--- src/rtl/spi_xfer_queue.sv ---
`default_nettype none
// ============================================================================
// Module   : spi_xfer_queue
// Purpose  : Queues host words into a TX FIFO, launches them one at a time
//            to an SPI master, watches for completion with a timeout, and
//            optionally buffers received words in an RX FIFO.
// Options  : define SPI_XFER_QUEUE_RX_EN to build the RX FIFO.
// Revision : 1.0 - initial release
// ============================================================================
module spi_xfer_queue #(
    parameter int DATA_WIDTH     = 16,
    parameter int DEPTH          = 16,
    parameter int TIMEOUT_CYCLES = 4096
) (
    input  logic                       clk,
    input  logic                       rst_n,
    input  logic                       s_valid,
    output logic                       s_ready,
    input  logic [DATA_WIDTH-1:0]      s_data,
    output logic                       m_start_tx,
    output logic [DATA_WIDTH-1:0]      m_tx_data,
    input  logic                       m_busy,
    input  logic                       m_irq,
    input  logic [DATA_WIDTH-1:0]      m_rx_data,
    output logic                       r_valid,
    input  logic                       r_ready,
    output logic [DATA_WIDTH-1:0]      r_data,
    output logic [$clog2(DEPTH):0]     tx_level,
    output logic                       timeout_err,
    input  logic                       clr_err
);

    localparam int AW = $clog2(DEPTH);
    localparam int LW = AW + 1;
    localparam int CW = $clog2(TIMEOUT_CYCLES + 1);
    localparam logic [LW-1:0] LEVEL_FULL = LW'(DEPTH);
    localparam logic [CW-1:0] CNT_LAST   = CW'(TIMEOUT_CYCLES - 1);

    localparam logic [1:0] ST_IDLE   = 2'd0;
    localparam logic [1:0] ST_LAUNCH = 2'd1;
    localparam logic [1:0] ST_WAIT   = 2'd2;

    logic [1:0]            state;
    logic [1:0]            next_state;
    logic [CW-1:0]         wait_cnt;
    logic                  launch_ok;
    logic                  done_irq;
    logic                  timeout_hit;
    logic                  rx_space;

    // ---------------- TX FIFO ----------------
    logic [DATA_WIDTH-1:0] tx_mem [DEPTH];
    logic [AW-1:0]         tx_wr_ptr;
    logic [AW-1:0]         tx_rd_ptr;
    logic [LW-1:0]         tx_count;
    logic                  tx_push;
    logic                  tx_pop;

    // Ready comes from the registered level only, so a full FIFO never
    // accepts a word even while a launch is popping in the same cycle.
    assign s_ready  = (tx_count < LEVEL_FULL);
    assign tx_push  = s_valid && s_ready;
    assign tx_pop   = m_start_tx;
    assign tx_level = tx_count;

    // TX storage write; contents need no reset, the level tracks validity.
    always_ff @(posedge clk) begin
        if (tx_push) tx_mem[tx_wr_ptr] <= s_data;
    end

    // TX pointers and occupancy.
    always_ff @(posedge clk or negedge rst_n) begin
        if (!rst_n) begin
            tx_wr_ptr <= '0;
            tx_rd_ptr <= '0;
            tx_count  <= '0;
        end else begin
            if (tx_push) tx_wr_ptr <= tx_wr_ptr + AW'(1);
            if (tx_pop)  tx_rd_ptr <= tx_rd_ptr + AW'(1);
            case ({tx_push, tx_pop})
                2'b10:   tx_count <= tx_count + LW'(1);
                2'b01:   tx_count <= tx_count - LW'(1);
                default: tx_count <= tx_count;
            endcase
        end
    end

    // ---------------- RX FIFO (optional) ----------------
`ifdef SPI_XFER_QUEUE_RX_EN
    logic [DATA_WIDTH-1:0] rx_mem [DEPTH];
    logic [AW-1:0]         rx_wr_ptr;
    logic [AW-1:0]         rx_rd_ptr;
    logic [LW-1:0]         rx_count;
    logic                  rx_push;
    logic                  rx_pop;

    assign rx_space = (rx_count != LEVEL_FULL);
    assign rx_push  = done_irq && rx_space;
    assign rx_pop   = r_valid && r_ready;
    assign r_valid  = (rx_count != '0);
    assign r_data   = r_valid ? rx_mem[rx_rd_ptr] : '0;

    // RX storage write of the word returned with the completion pulse.
    always_ff @(posedge clk) begin
        if (rx_push) rx_mem[rx_wr_ptr] <= m_rx_data;
    end

    // RX pointers and occupancy.
    always_ff @(posedge clk or negedge rst_n) begin
        if (!rst_n) begin
            rx_wr_ptr <= '0;
            rx_rd_ptr <= '0;
            rx_count  <= '0;
        end else begin
            if (rx_push) rx_wr_ptr <= rx_wr_ptr + AW'(1);
            if (rx_pop)  rx_rd_ptr <= rx_rd_ptr + AW'(1);
            case ({rx_push, rx_pop})
                2'b10:   rx_count <= rx_count + LW'(1);
                2'b01:   rx_count <= rx_count - LW'(1);
                default: rx_count <= rx_count;
            endcase
        end
    end
`else
    logic unused_rx_inputs;

    assign rx_space         = 1'b1;
    assign r_valid          = 1'b0;
    assign r_data           = '0;
    assign unused_rx_inputs = ^{m_rx_data, r_ready};
`endif

    // ---------------- Transfer FSM ----------------
    assign launch_ok = (tx_count != '0) && !m_busy && !timeout_err && rx_space;

    // State register.
    always_ff @(posedge clk or negedge rst_n) begin
        if (!rst_n) state <= ST_IDLE;
        else        state <= next_state;
    end

    // Next-state logic; one transfer outstanding at a time.
    always_comb begin
        next_state = state;
        case (state)
            ST_IDLE:   if (launch_ok) next_state = ST_LAUNCH;
            ST_LAUNCH: next_state = ST_WAIT;
            ST_WAIT:   if (m_irq || (wait_cnt == CNT_LAST)) next_state = ST_IDLE;
            default:   next_state = ST_IDLE;
        endcase
    end

    // FSM outputs; completion beats timeout when both land together.
    always_comb begin
        m_start_tx  = 1'b0;
        done_irq    = 1'b0;
        timeout_hit = 1'b0;
        case (state)
            ST_LAUNCH: m_start_tx = 1'b1;
            ST_WAIT: begin
                done_irq    = m_irq;
                timeout_hit = !m_irq && (wait_cnt == CNT_LAST);
            end
            default: ;
        endcase
    end

    // Launch word register: loaded on the way into LAUNCH, held until the next one.
    always_ff @(posedge clk or negedge rst_n) begin
        if (!rst_n)                             m_tx_data <= '0;
        else if ((state == ST_IDLE) && launch_ok) m_tx_data <= tx_mem[tx_rd_ptr];
    end

    // Completion wait counter, zero outside WAIT_DONE.
    always_ff @(posedge clk or negedge rst_n) begin
        if (!rst_n)                                          wait_cnt <= '0;
        else if ((state == ST_WAIT) && (next_state == ST_WAIT)) wait_cnt <= wait_cnt + CW'(1);
        else                                                 wait_cnt <= '0;
    end

    // Sticky timeout flag; a new timeout outranks a clear in the same cycle.
    always_ff @(posedge clk or negedge rst_n) begin
        if (!rst_n)           timeout_err <= 1'b0;
        else if (timeout_hit) timeout_err <= 1'b1;
        else if (clr_err)     timeout_err <= 1'b0;
    end

endmodule
`default_nettype wire

--- config.mk ---
export PLATFORM = ihp-sg13g2
export DESIGN_NAME = spi_xfer_queue
export DESIGN_NICKNAME = d
export VERILOG_FILES = /design/src/rtl/spi_xfer_queue.sv
export SDC_FILE = /design/constraint.sdc
export NUM_CORES = 1
export LEC_CHECK = 0
export BUFFER_PORTS_ARGS = -buffer_cell sg13g2_buf_1
export CORE_AREA = 18 18 237 240
export CTS_BUF_LIST = sg13g2_buf_16
export CTS_CLUSTER_DIAMETER = 40
export DETAILED_ROUTE_END_ITERATION = 7
export DIE_AREA = 0 0 255 258
export HOLD_SLACK_MARGIN = 0.15
export PLACE_DENSITY = 0.75
export RECOVER_POWER = 100
export SLEW_MARGIN = 5
export SYNTH_ARGS = -nofsm -noshare
export SYNTH_HDL_FRONTEND = slang
export SYNTH_SLANG_ARGS = --single-unit
--- constraint.sdc ---
create_clock -name clk -period 1.8 [get_ports clk]
set_clock_uncertainty 0.15 [all_clocks]
set_input_delay 0.36 -clock clk [delete_from_list [all_inputs] [get_ports clk]]
set_output_delay 0.36 -clock clk [all_outputs]
set_load 0.1 [all_outputs]
-- Yosys cells after proc, flatten, opt, wreduce, memory -nomap -nowiden
Memories as Yosys holds them, arrays and structs flattened. A register that Yosys moved wholly into a read port is not among the register bits.
Index checks and enable logic that the tools add are counted.
- mux-type cells: 11
- equal/unequal tests: 6
- divide/modulo/power cells: 0
- multiply operators: 0
- shift-type cells: 0
- add/subtract/negate cells: 5
- reduce and logical (&&, ||, !) cells: 15
- bitwise logic cells: 0
- order comparisons: 1
- operators with widths (kind ; count):
    adder 13 x 1 -> 13 bit, second input constant ; 1
    equality test 13 x 12 -> 1 bit, second input constant ; 1
    two-way mux 13 bit ; 1
    one-hot mux 5 bit (2 select lines) ; 1
    adder 4 x 1 -> 4 bit, second input constant ; 2
    equality test 2 bit, second input constant ; 3
    logical AND 1 bit ; 6
    two-way mux 1 bit ; 6
    one-hot mux 2 bit (3 select lines) ; 1
    adder 5 x 1 -> 5 bit, second input constant ; 1
    less-than comparator 5 bit, second input constant ; 1
    nonzero test 5 bit ; 1
    subtractor 5 x 1 -> 5 bit, second input constant ; 1
    equality test 2 x 1 -> 1 bit, second input constant ; 2
    logical NOT 1 bit ; 4
    two-way mux 2 bit ; 2
    nonzero test 2 bit ; 2
    logical NOT 2 bit ; 1
    logical OR 1 bit ; 1
- latch bits: 0
- ROM bits: 0
- bits in writable memories: 256
- output and inout bits: 41
- register bits: 29
- memories: 1
- input bits: 39
- memories (memory ; depth ; width ; read ports ; clocked after memory_dff ; wr ports ; RTL line ; source):
    tx_mem ; 16 ; 16 ; 1 ; 1 ; 1 ; 52 ; logic [DATA_WIDTH-1:0] tx_mem [DEPTH];

-- Longest topological paths before layout
Gate-level depths: netlist of the first run.
- depth in word-level cells: 8
- gate-level depth with buffers: 8

-- Worst setup path after synthesis of the first run
OpenSTA, ideal clock, no wires.
- path kind: reg2reg
- from: reg tx_count[4] (netlist: tx_level[4])
- to: reg m_tx_data[10], read port of tx_mem
- setup time: 0.126 ns
- buffers on the path: 2
- cell stages (with the launch flop): 6
- arrival: 1.541 ns
- setup slack: -0.017 ns
- clock period less this slack: 1.817 ns
- cells stage by stage: dfrbpq_1 > inv_1 > a21oi_1 > buf_4 > buf_4 > mux2_1
- cells in the longest elaborated chain, start to end: 4
- RTL lines (element ; RTL line ; source):
    start: declaration ; 55 ; logic [LW-1:0] tx_count;
    start signal: assignment ; 81 ; 2'b10: tx_count <= tx_count + LW'(1);
    start signal: assignment ; 82 ; 2'b01: tx_count <= tx_count - LW'(1);
    start signal: assignment ; 83 ; default: tx_count <= tx_count;
    nonzero test 5 bit ; 134 ; assign launch_ok = (tx_count != '0) && !m_busy && !timeout_err && rx_space;
    logical AND 1 bit (2 in series) ; 134 ;
    logical AND 1 bit ; 171 ; else if ((state == ST_IDLE) && launch_ok) m_tx_data <= tx_mem[tx_rd_ptr];
    end: declaration ; 21 ; output logic [DATA_WIDTH-1:0] m_tx_data,
No other way between the ends.
A chain may end at the register's enable or synchronous reset.

-- Worst setup path after layout of the first run
- from: reg tx_count[4] (netlist: tx_level[4])
- to: mem tx_mem[13][3]
- cells in the longest elaborated chain, start to end: 4
- RTL lines (element ; RTL line ; source):
    less-than comparator 5 bit ; 61 ; assign s_ready = (tx_count < LEVEL_FULL);
    logical AND 1 bit ; 62 ; assign tx_push = s_valid && s_ready;
    two-way mux 1 bit ; 68 ; if (tx_push) tx_mem[tx_wr_ptr] <= s_data;
    two-way mux 1 bit (implied by the code) ; 68 ;
    end: declaration ; 52 ;
No other way between the ends.

==> impl_results.md, run 1 <==
* Status: finished clean
* CP Class: flop to flop
* IO Count at 80
* Drt first pass iters at 5
* Post-synthesis cell count at approximately 920
* H-tree depth at 3
* Largest cells by area after synthesis: dfrbpq_1 57%, mux2_1 22%, mux4_1 9.4%
* Slew HR at ~83%
* XOR/XNOR Fraction of Synth Area at approximately 1.1%
* CTS buffer count at 63
* VDD IR-drop max at between 15 and 20 mV
* Routed vias/inst at 5.72
* Clock latency on the worst-skew pair at roughly 0.27 ns
* Seq cells post-synth at around 300
* Tightest Pin Transition at 0.433 ns
* # port buffers at 45
* Synth top area share at a little under three fifths
* Mean Syn Cell Area at 28.4 µm²
* Final setup fails at 0
* Final Critical Period at approximately 1.7 ns
* Total clock sinks at 301
* Final wirelength at between 40000 and 50000 µm
* Die ar. at 0.0658 mm²
* Fmax at between 500 and 600 MHz
* Crit-path max FO at 7
* DRT antenna net count at 0
* Average wire per standard cell at a little over 30 µm
* Simple-gate share of the synthesized area at under 10%
* Num rows at 58
* Ys flop type: dfrbpq_1
* Area leader, netlist: dfrbpq_1
* Main combinational cell family by area after synthesis: multiplexers
* Share of cells above drive strength 1 at 9.82%
* GR Overflow Total at 0
* Initial antenna violation count at 0
* Starting DRT DRC Count at 303
* Gr usage total at 8.58%
* Vias at 7801
* Max-fanout violation count at 0
* Fin. Hold Viols at 0
* Synth unique cells at 39
* Number of global-route vias before repair at slightly below 9000
* WHS at between 0.15 and 0.2 ns
* Chip width at 255 µm
* Die H at 258 µm
* Core area at roughly 0.048 mm²
* Max-slew violations at 0
* Post-Synthesis Cell Area at between 0.02 and 0.03 mm²
* Setup TNS at 0 ns
* Tap Count at 0
* CTS Buffer Depth at 3
* Initial Util at between 50% and 60%
* Most common cell in the netlist: mux2_1
* CP Capture Type: flop
* Compound-Gate Fraction of Synth Area at less than 1%
* Area delta synth->final at 19.7%
* P per Cell Area at 963 mW/mm²
* Final cycle utilization of the critical path at slightly above 90%
* CTS tree: done
* Proportion of synthesized area in mux cells at 31.6%
* Hpwl dp at 30400 µm
* Gpl congestion at 0.449
* Nets at 1360
* Worst-path clk slew at around 0.020 ns
* Hold Crit Class: flop to flop
* P_leak at roughly 1300 nW
* CP startpoint kind: flop
* DRC at 0
* Data required time of the critical path at ~1.8 ns
* Largest net degree at the start of global routing at 9
* RSZ-0062 raised after global routing: no
* Max cap viols at 0
* Post-synth top cells: 320 x mux2_1, 301 x dfrbpq_1, 64 x mux4_1
* Total power at roughly 30 mW
* Ant diodes at 0
* CTS Root Cell: buf_16
* Synthesis warning total at 1
* Register area share after synthesis at a little under three fifths
* Fillers at slightly above 2000
* WP data arrival at around 1.7 ns
* First-pass GRT wire length at between 60000 and 70000 µm
routing by layer:
layer   vias up  wire, µm  GRT usage, %
Metal5        -         0             0
Metal4        0       475             0
Metal3       69     19200          14.0
Metal2     3536     22500          21.0
Metal1     4196         -             -
cells in the final DEF, fill, tap and decap left out, drive strengths merged, types with 8 or more instances in the layout:
cell type	synthesis	layout
mux2	320	320
dfrbpq	301	301
tiehi	1	256
buf	117	249
mux4	64	64
inv	6	43
nor2	23	23
tielo	1	17
xnor2	14	14
nand2	13	13
nor4	8	8
sequential cells by signal, indices dropped and copies added (netlist names):
register	cells
wait_cnt	13
tx_rd_ptr	4
tx_level	5
tx_wr_ptr	4
tx_mem	256
state	2
m_tx_data	16
timeout_err	1
what timing repair did:
item,CTS,global route
endpoints found under the hold margin,4,0
setup buffers,0,0
gates resized for setup,0,0
hold buffers,5,0
endpoints found under the setup margin,0,0
area by class of cell:
type | count | area (µm²) | share of cell area (%)
Clock inverter | 37 | 307 | 0.982
Sequential cell | 301 | 14700 | 47.2
Multi-Input combinational cell | 493 | 9380 | 30.1
Tie cell | 273 | 1980 | 6.35
Clock buffer | 71 | 3220 | 10.3
Inverter | 6 | 34.5 | 0.110
Timing Repair Buffer | 183 | 1550 | 4.95
worst paths after layout:
| check | start | cells after the start | end | slack [ns] |
|---|---|---|---|---|
| min in group asynchronous | rst_n | 1 | m_tx_data[5]$_DFFE_PN0P_ | 0.26 |
| max in group asynchronous | rst_n | 2 | m_tx_data[9]$_DFFE_PN0P_ | 0.92 |
| max reg2reg | tx_level[4]$_DFFE_PN0P_ | 6 | tx_mem[13][3]$_DFFE_PP_ | 0.12 |
| min reg2reg | timeout_err$_DFFE_PN0P_ | 2 | timeout_err$_DFFE_PN0P_ | 0.16 |
| min | timeout_err$_DFFE_PN0P_ | 2 | timeout_err$_DFFE_PN0P_ | 0.16 |
| max | tx_level[4]$_DFFE_PN0P_ | 6 | tx_mem[13][3]$_DFFE_PP_ | 0.12 |
kinds of logic (layout without fill, tap and decap cells):
| kind of cell | after synthesis | in the layout |
|---|---|---|
| simple gates | 76 | 76 |
| xor+xnor | 19 | 19 |
| compound gates | 14 | 14 |
| mux | 384 | 384 |
| flops | 301 | 301 |
| other cells | 2 | 273 |
| buf+inv | 123 | 297 |
critical path, cell delays in order, from the launching register on:
cell and delay (ns):
dfrbpq_1 0.21, nor2b_2 0.19, nand3b_1 0.15, buf_1 0.14, nor2_2 0.12, buf_1 0.34
mux2_1 0.24
power breakdown:
| part | switching (mW) | internal, mW |
|---|---|---|
| Clock | 2.52 | 5.85 |
| Combinational | 3.22 | 4.35 |
| Sequential | 1.07 | 13.0 |
through the flow:
step	std cells	cell area [µm²]	util [%]	setup slack (ns)
after global routing	1364	31200	65.2	0.0482
after floorplan	1190	28000	-	0.152
final	1364	31200	65.2	0.123
after detailed placement	1251	27800	58.1	0.0889
after CTS	1364	31400	65.6	0.160
after global placement	1251	27800	58.1	0.0828
Note: power is estimated with default switching activity, not from simulation.
==> run 2: changes to the inputs <==
--- a/config.mk
+++ b/config.mk
@@ -5,14 +5,15 @@
 export SDC_FILE = /design/constraint.sdc
 export NUM_CORES = 1
 export LEC_CHECK = 0
+export ABC_AREA = 1
 export BUFFER_PORTS_ARGS = -buffer_cell sg13g2_buf_1
-export CORE_AREA = 18 18 237 240
+export CORE_AREA = 18 18 234 237
 export CTS_BUF_LIST = sg13g2_buf_16
 export CTS_CLUSTER_DIAMETER = 40
 export DETAILED_ROUTE_END_ITERATION = 7
-export DIE_AREA = 0 0 255 258
+export DIE_AREA = 0 0 252 255
 export HOLD_SLACK_MARGIN = 0.15
-export PLACE_DENSITY = 0.75
+export PLACE_DENSITY = 0.76
 export RECOVER_POWER = 100
 export SLEW_MARGIN = 5
 export SYNTH_ARGS = -nofsm -noshare
==> run 2 against run 1 <==
  * Final cell count is 60% higher
  * Critical path depth is 4 higher
  * Critical path type unchanged
  * Register-to-register slack hardly changed
  * Critical endpoint is now m_tx_data[9]$_DFFE_PN0P_
  * Clock power is 2.7% lower
  * Global-route usage is 3.1 points higher
  * Via count is 64% higher
  * Setup slack worse by 0.0067 ns
  * Clock-buffer cell count is 4 lower
==> impl_results.md, run 2 <==
* DRT antenna net count at 0
* Clock share of power at between 20 and 30%
* CP Buf/Inv Count at 4
* Core area at roughly 0.046 mm²
* Initial antenna violation count at 0
* VDD IR-drop max at 17.5 mV
* CP cell instances: inv_2 > nor2_1 > buf_2 > buf_1 > buf_4 > a22oi_1 > a21o_1 > o21ai_1 > a21oi_1 > a21oi_1
* H-tree depth at 3
* CP top delay family: buffers and inverters
* Data required time of the critical path at approximately 1.8 ns
* Post-synth top cells: 327 x nand2_1, 301 x dfrbpq_1, 277 x o21ai_1
* Status: finished clean
* Tightest Pin Transition at between 0.4 and 0.5 ns
* Psw at 8.38 mW
* Worst path max stage delay at between 0.2 and 0.25 ns
* Max reg flops at 256
* Seq cells post-synth at 301
* CTS Buffer Depth at 3
* Metal4 wire len at 3890 µm
* Hpwl dp at slightly below 40000 µm
* Clock latency on the worst-skew pair at around 0.28 ns
* WP data arrival at approximately 1.7 ns
* Largest cells by area after synthesis: dfrbpq_1 58%, o21ai_1 9.9%, nand2_1 9.3%
* Hold Crit Class: flop to flop
* Setup TNS at 0 ns
* Tap Count at 0
* Gpl congestion at 0.506
* CP startpoint kind: flop
* P_leak at 1070 nW
* Synthesis warning total at 1
* IO Count at 80
* Commonest non-fill, non-tap cell in the layout: nand2_1
* Nets at 2180
* GR Overflow Total at 0
* Max-fanout violation count at 0
* Post-synthesis cell count at approximately 1500
* Comb pwr share at between 20% and 30%
* Biggest register: tx_mem
* Synth unique cells at 27
* Metal3 wire length at around 25000 µm
* Area leader, netlist: dfrbpq_1
* Finished Core Util at between 70% and 80%
* First-pass GRT wire length at around 89000 µm
* Area delta synth->final at 33.5%
* Most frequent CP cell: a21oi_1
* Final Critical Period at roughly 1.7 ns
* Max-slew violations at 0
* Wire length on Metal2 at 28600 µm
* CTS tree: done
* Die ar. at between 0.06 and 0.07 mm²
* Post-Synthesis Cell Area at between 0.02 and 0.03 mm²
* Die H at between 200 and 300 µm
* Total power at 30.3 mW
* Final instance area at between 0.03 and 0.04 mm²
* CP Capture Type: flop
* Most frequent cells in the layout: 333 x nand2_1, 300 x dfrbpq_1, 277 x o21ai_1
* Fillers at 1935
* P per Cell Area at about 900 mW/mm²
* Placed cell area at about 0.028 mm²
* Seq pwr share at 44.9%
* Worst-path clk slew at around 0.02 ns
* Final cycle utilization of the critical path at just over 90%
* Ant diodes at 0
* Ys flop type: dfrbpq_1
* Vias at between 10000 and 15000
* Fin. Hold Viols at 0
* Register-to-Register Setup Slack at 0.12 ns
* Starting DRT DRC Count at about 1000
* Int Power at 21.9 mW
* Initial Util at between 50% and 60%
* Number of global-route vias before repair at 12900
* DRC at 0
* Gr usage total at 11.7%
* Drt first pass iters at 5
* Chip width at between 200 and 300 µm
* Slew HR at 82.6%
* Largest regs: tx_mem x256, m_tx_data x16, wait_cnt x13
* Total clock sinks at roughly 300
* Largest net degree at the start of global routing at 9
* Crit-path max FO at 8
* Num rows at 57
* Register area share after synthesis at roughly 58%
* CTS Root Cell: buf_16
* WHS at between 0.1 and 0.15 ns
* Switching share of power at between 20 and 30%
* CTS buffer count at 65
* RSZ-0062 raised after global routing: no
* Postcts setup bufs at 0
* Synth top area share at 58.0%
* Mean Syn Cell Area at between 15 and 20 µm²
* Most common cell in the netlist: nand2_1
* Fmax at 594 MHz
* CP max stage cell: dfrbpq_1
* CP Class: flop to flop
* Max cap viols at 0
* # port buffers at 45
* Final wirelength at 57600 µm
* Average wire per standard cell at 26.4 µm
* Final setup fails at 0
* Share of cells above drive strength 1 at a little over 7%
* Routed vias/inst at around 6
run 2: cell types whose count changed in the layout (fill, tap and decap cells not counted), sizes merged, moves of 22 or more:
cell / before / now
mux2: 320 / 0
a21oi: 6 / 55
dlygate4sd3: 5 / 139
o21ai: 6 / 277
buf: 249 / 331
a22oi: 1 / 23
nand2: 13 / 335
inv: 43 / 89
nand3: 5 / 139
mux4: 64 / 0
nand2b: 5 / 105
run 2: final timing paths:
check	startpoint	depth (start not counted)	end
max	tx_rd_ptr[1]$_DFFE_PN0P_	10	m_tx_data[9]$_DFFE_PN0P_
min	tx_mem[8][10]$_DFFE_PP_	2	tx_mem[8][10]$_DFFE_PP_
max reg2reg	tx_rd_ptr[1]$_DFFE_PN0P_	10	m_tx_data[9]$_DFFE_PN0P_
min reg2reg	tx_mem[8][10]$_DFFE_PP_	2	tx_mem[8][10]$_DFFE_PP_
max in group asynchronous	rst_n	3	tx_rd_ptr[0]$_DFFE_PN0P_
min in group asynchronous	rst_n	1	tx_level[3]$_DFFE_PN0P_
run 2: power groups by stage:
| stage | clock (mW) | combinational [mW] | sequential, mW |
|---|---|---|---|
| 6_report | 8.14 | 8.55 | 13.6 |
| 2_1_floorplan | 0 | 4.27 | 14.0 |
| 4_1_cts | 8.14 | 8.40 | 13.5 |
| 3_3_place_gp | 0 | 6.69 | 13.6 |
| 5_1_grt | 8.41 | 9.27 | 13.8 |
| 3_5_place_dp | 0 | 6.90 | 13.7 |
run 2: timing repair:
action / CTS / global route
endpoints found under the hold margin: 139 / 0
endpoints found under the setup margin: 0 / 9
hold buffers: 139 / 0
resized for setup: 0 / 4
run 2: area by class of cell:
class	instances	area, µm²	area share, %
repair buffers	403	4380	12.9
tie cells	273	1980	5.84
clock buffers	67	3040	8.96
inverters	48	272	0.803
flip-flops and latches	301	14700	43.5
multi-input cells	1049	9120	26.9
clock inverters	41	374	1.10
run 2: cells by family (layout without fill, tap and decap cells):
group | Yosys count | after routing | share of synthesized area (%)
AO/OA/AOI/OAI | 378 | 378 | 14.1
XOR/XNOR | 16 | 16 | 0.914
flip-flops | 301 | 301 | 58.0
AND/OR/NAND/NOR | 655 | 655 | 21.1
buffers and inverters | 192 | 559 | 5.78
other | 2 | 273 | 0.0571
run 2: layer usage:
metal | up-vias | global-route usage [%] | share of wire, %
Metal1 | 6388 | - | -
Metal5 | - | 0.0743 | 0.28
Metal3 | 567 | 18.1 | 43
Metal2 | 5856 | 29.1 | 50
Metal4 | 12 | 0.923 | 6.8
run 2: worst min-delay path, stage by stage (launching register included):
cell and delay [ns]:
dfrbpq_1 0.17, nand2_1 0.04, o21ai_1 0.04
run 2: per-stage QoR:
| step | setup WS [ns] | instances |
|---|---|---|
| after global placement | 0.120 | 1935 |
| after detailed placement | 0.0447 | 1935 |
| after CTS | 0.0850 | 2182 |
| after global routing | 0.00364 | 2182 |
| after floorplan | 0.0503 | 1815 |
| final | 0.117 | 2182 |
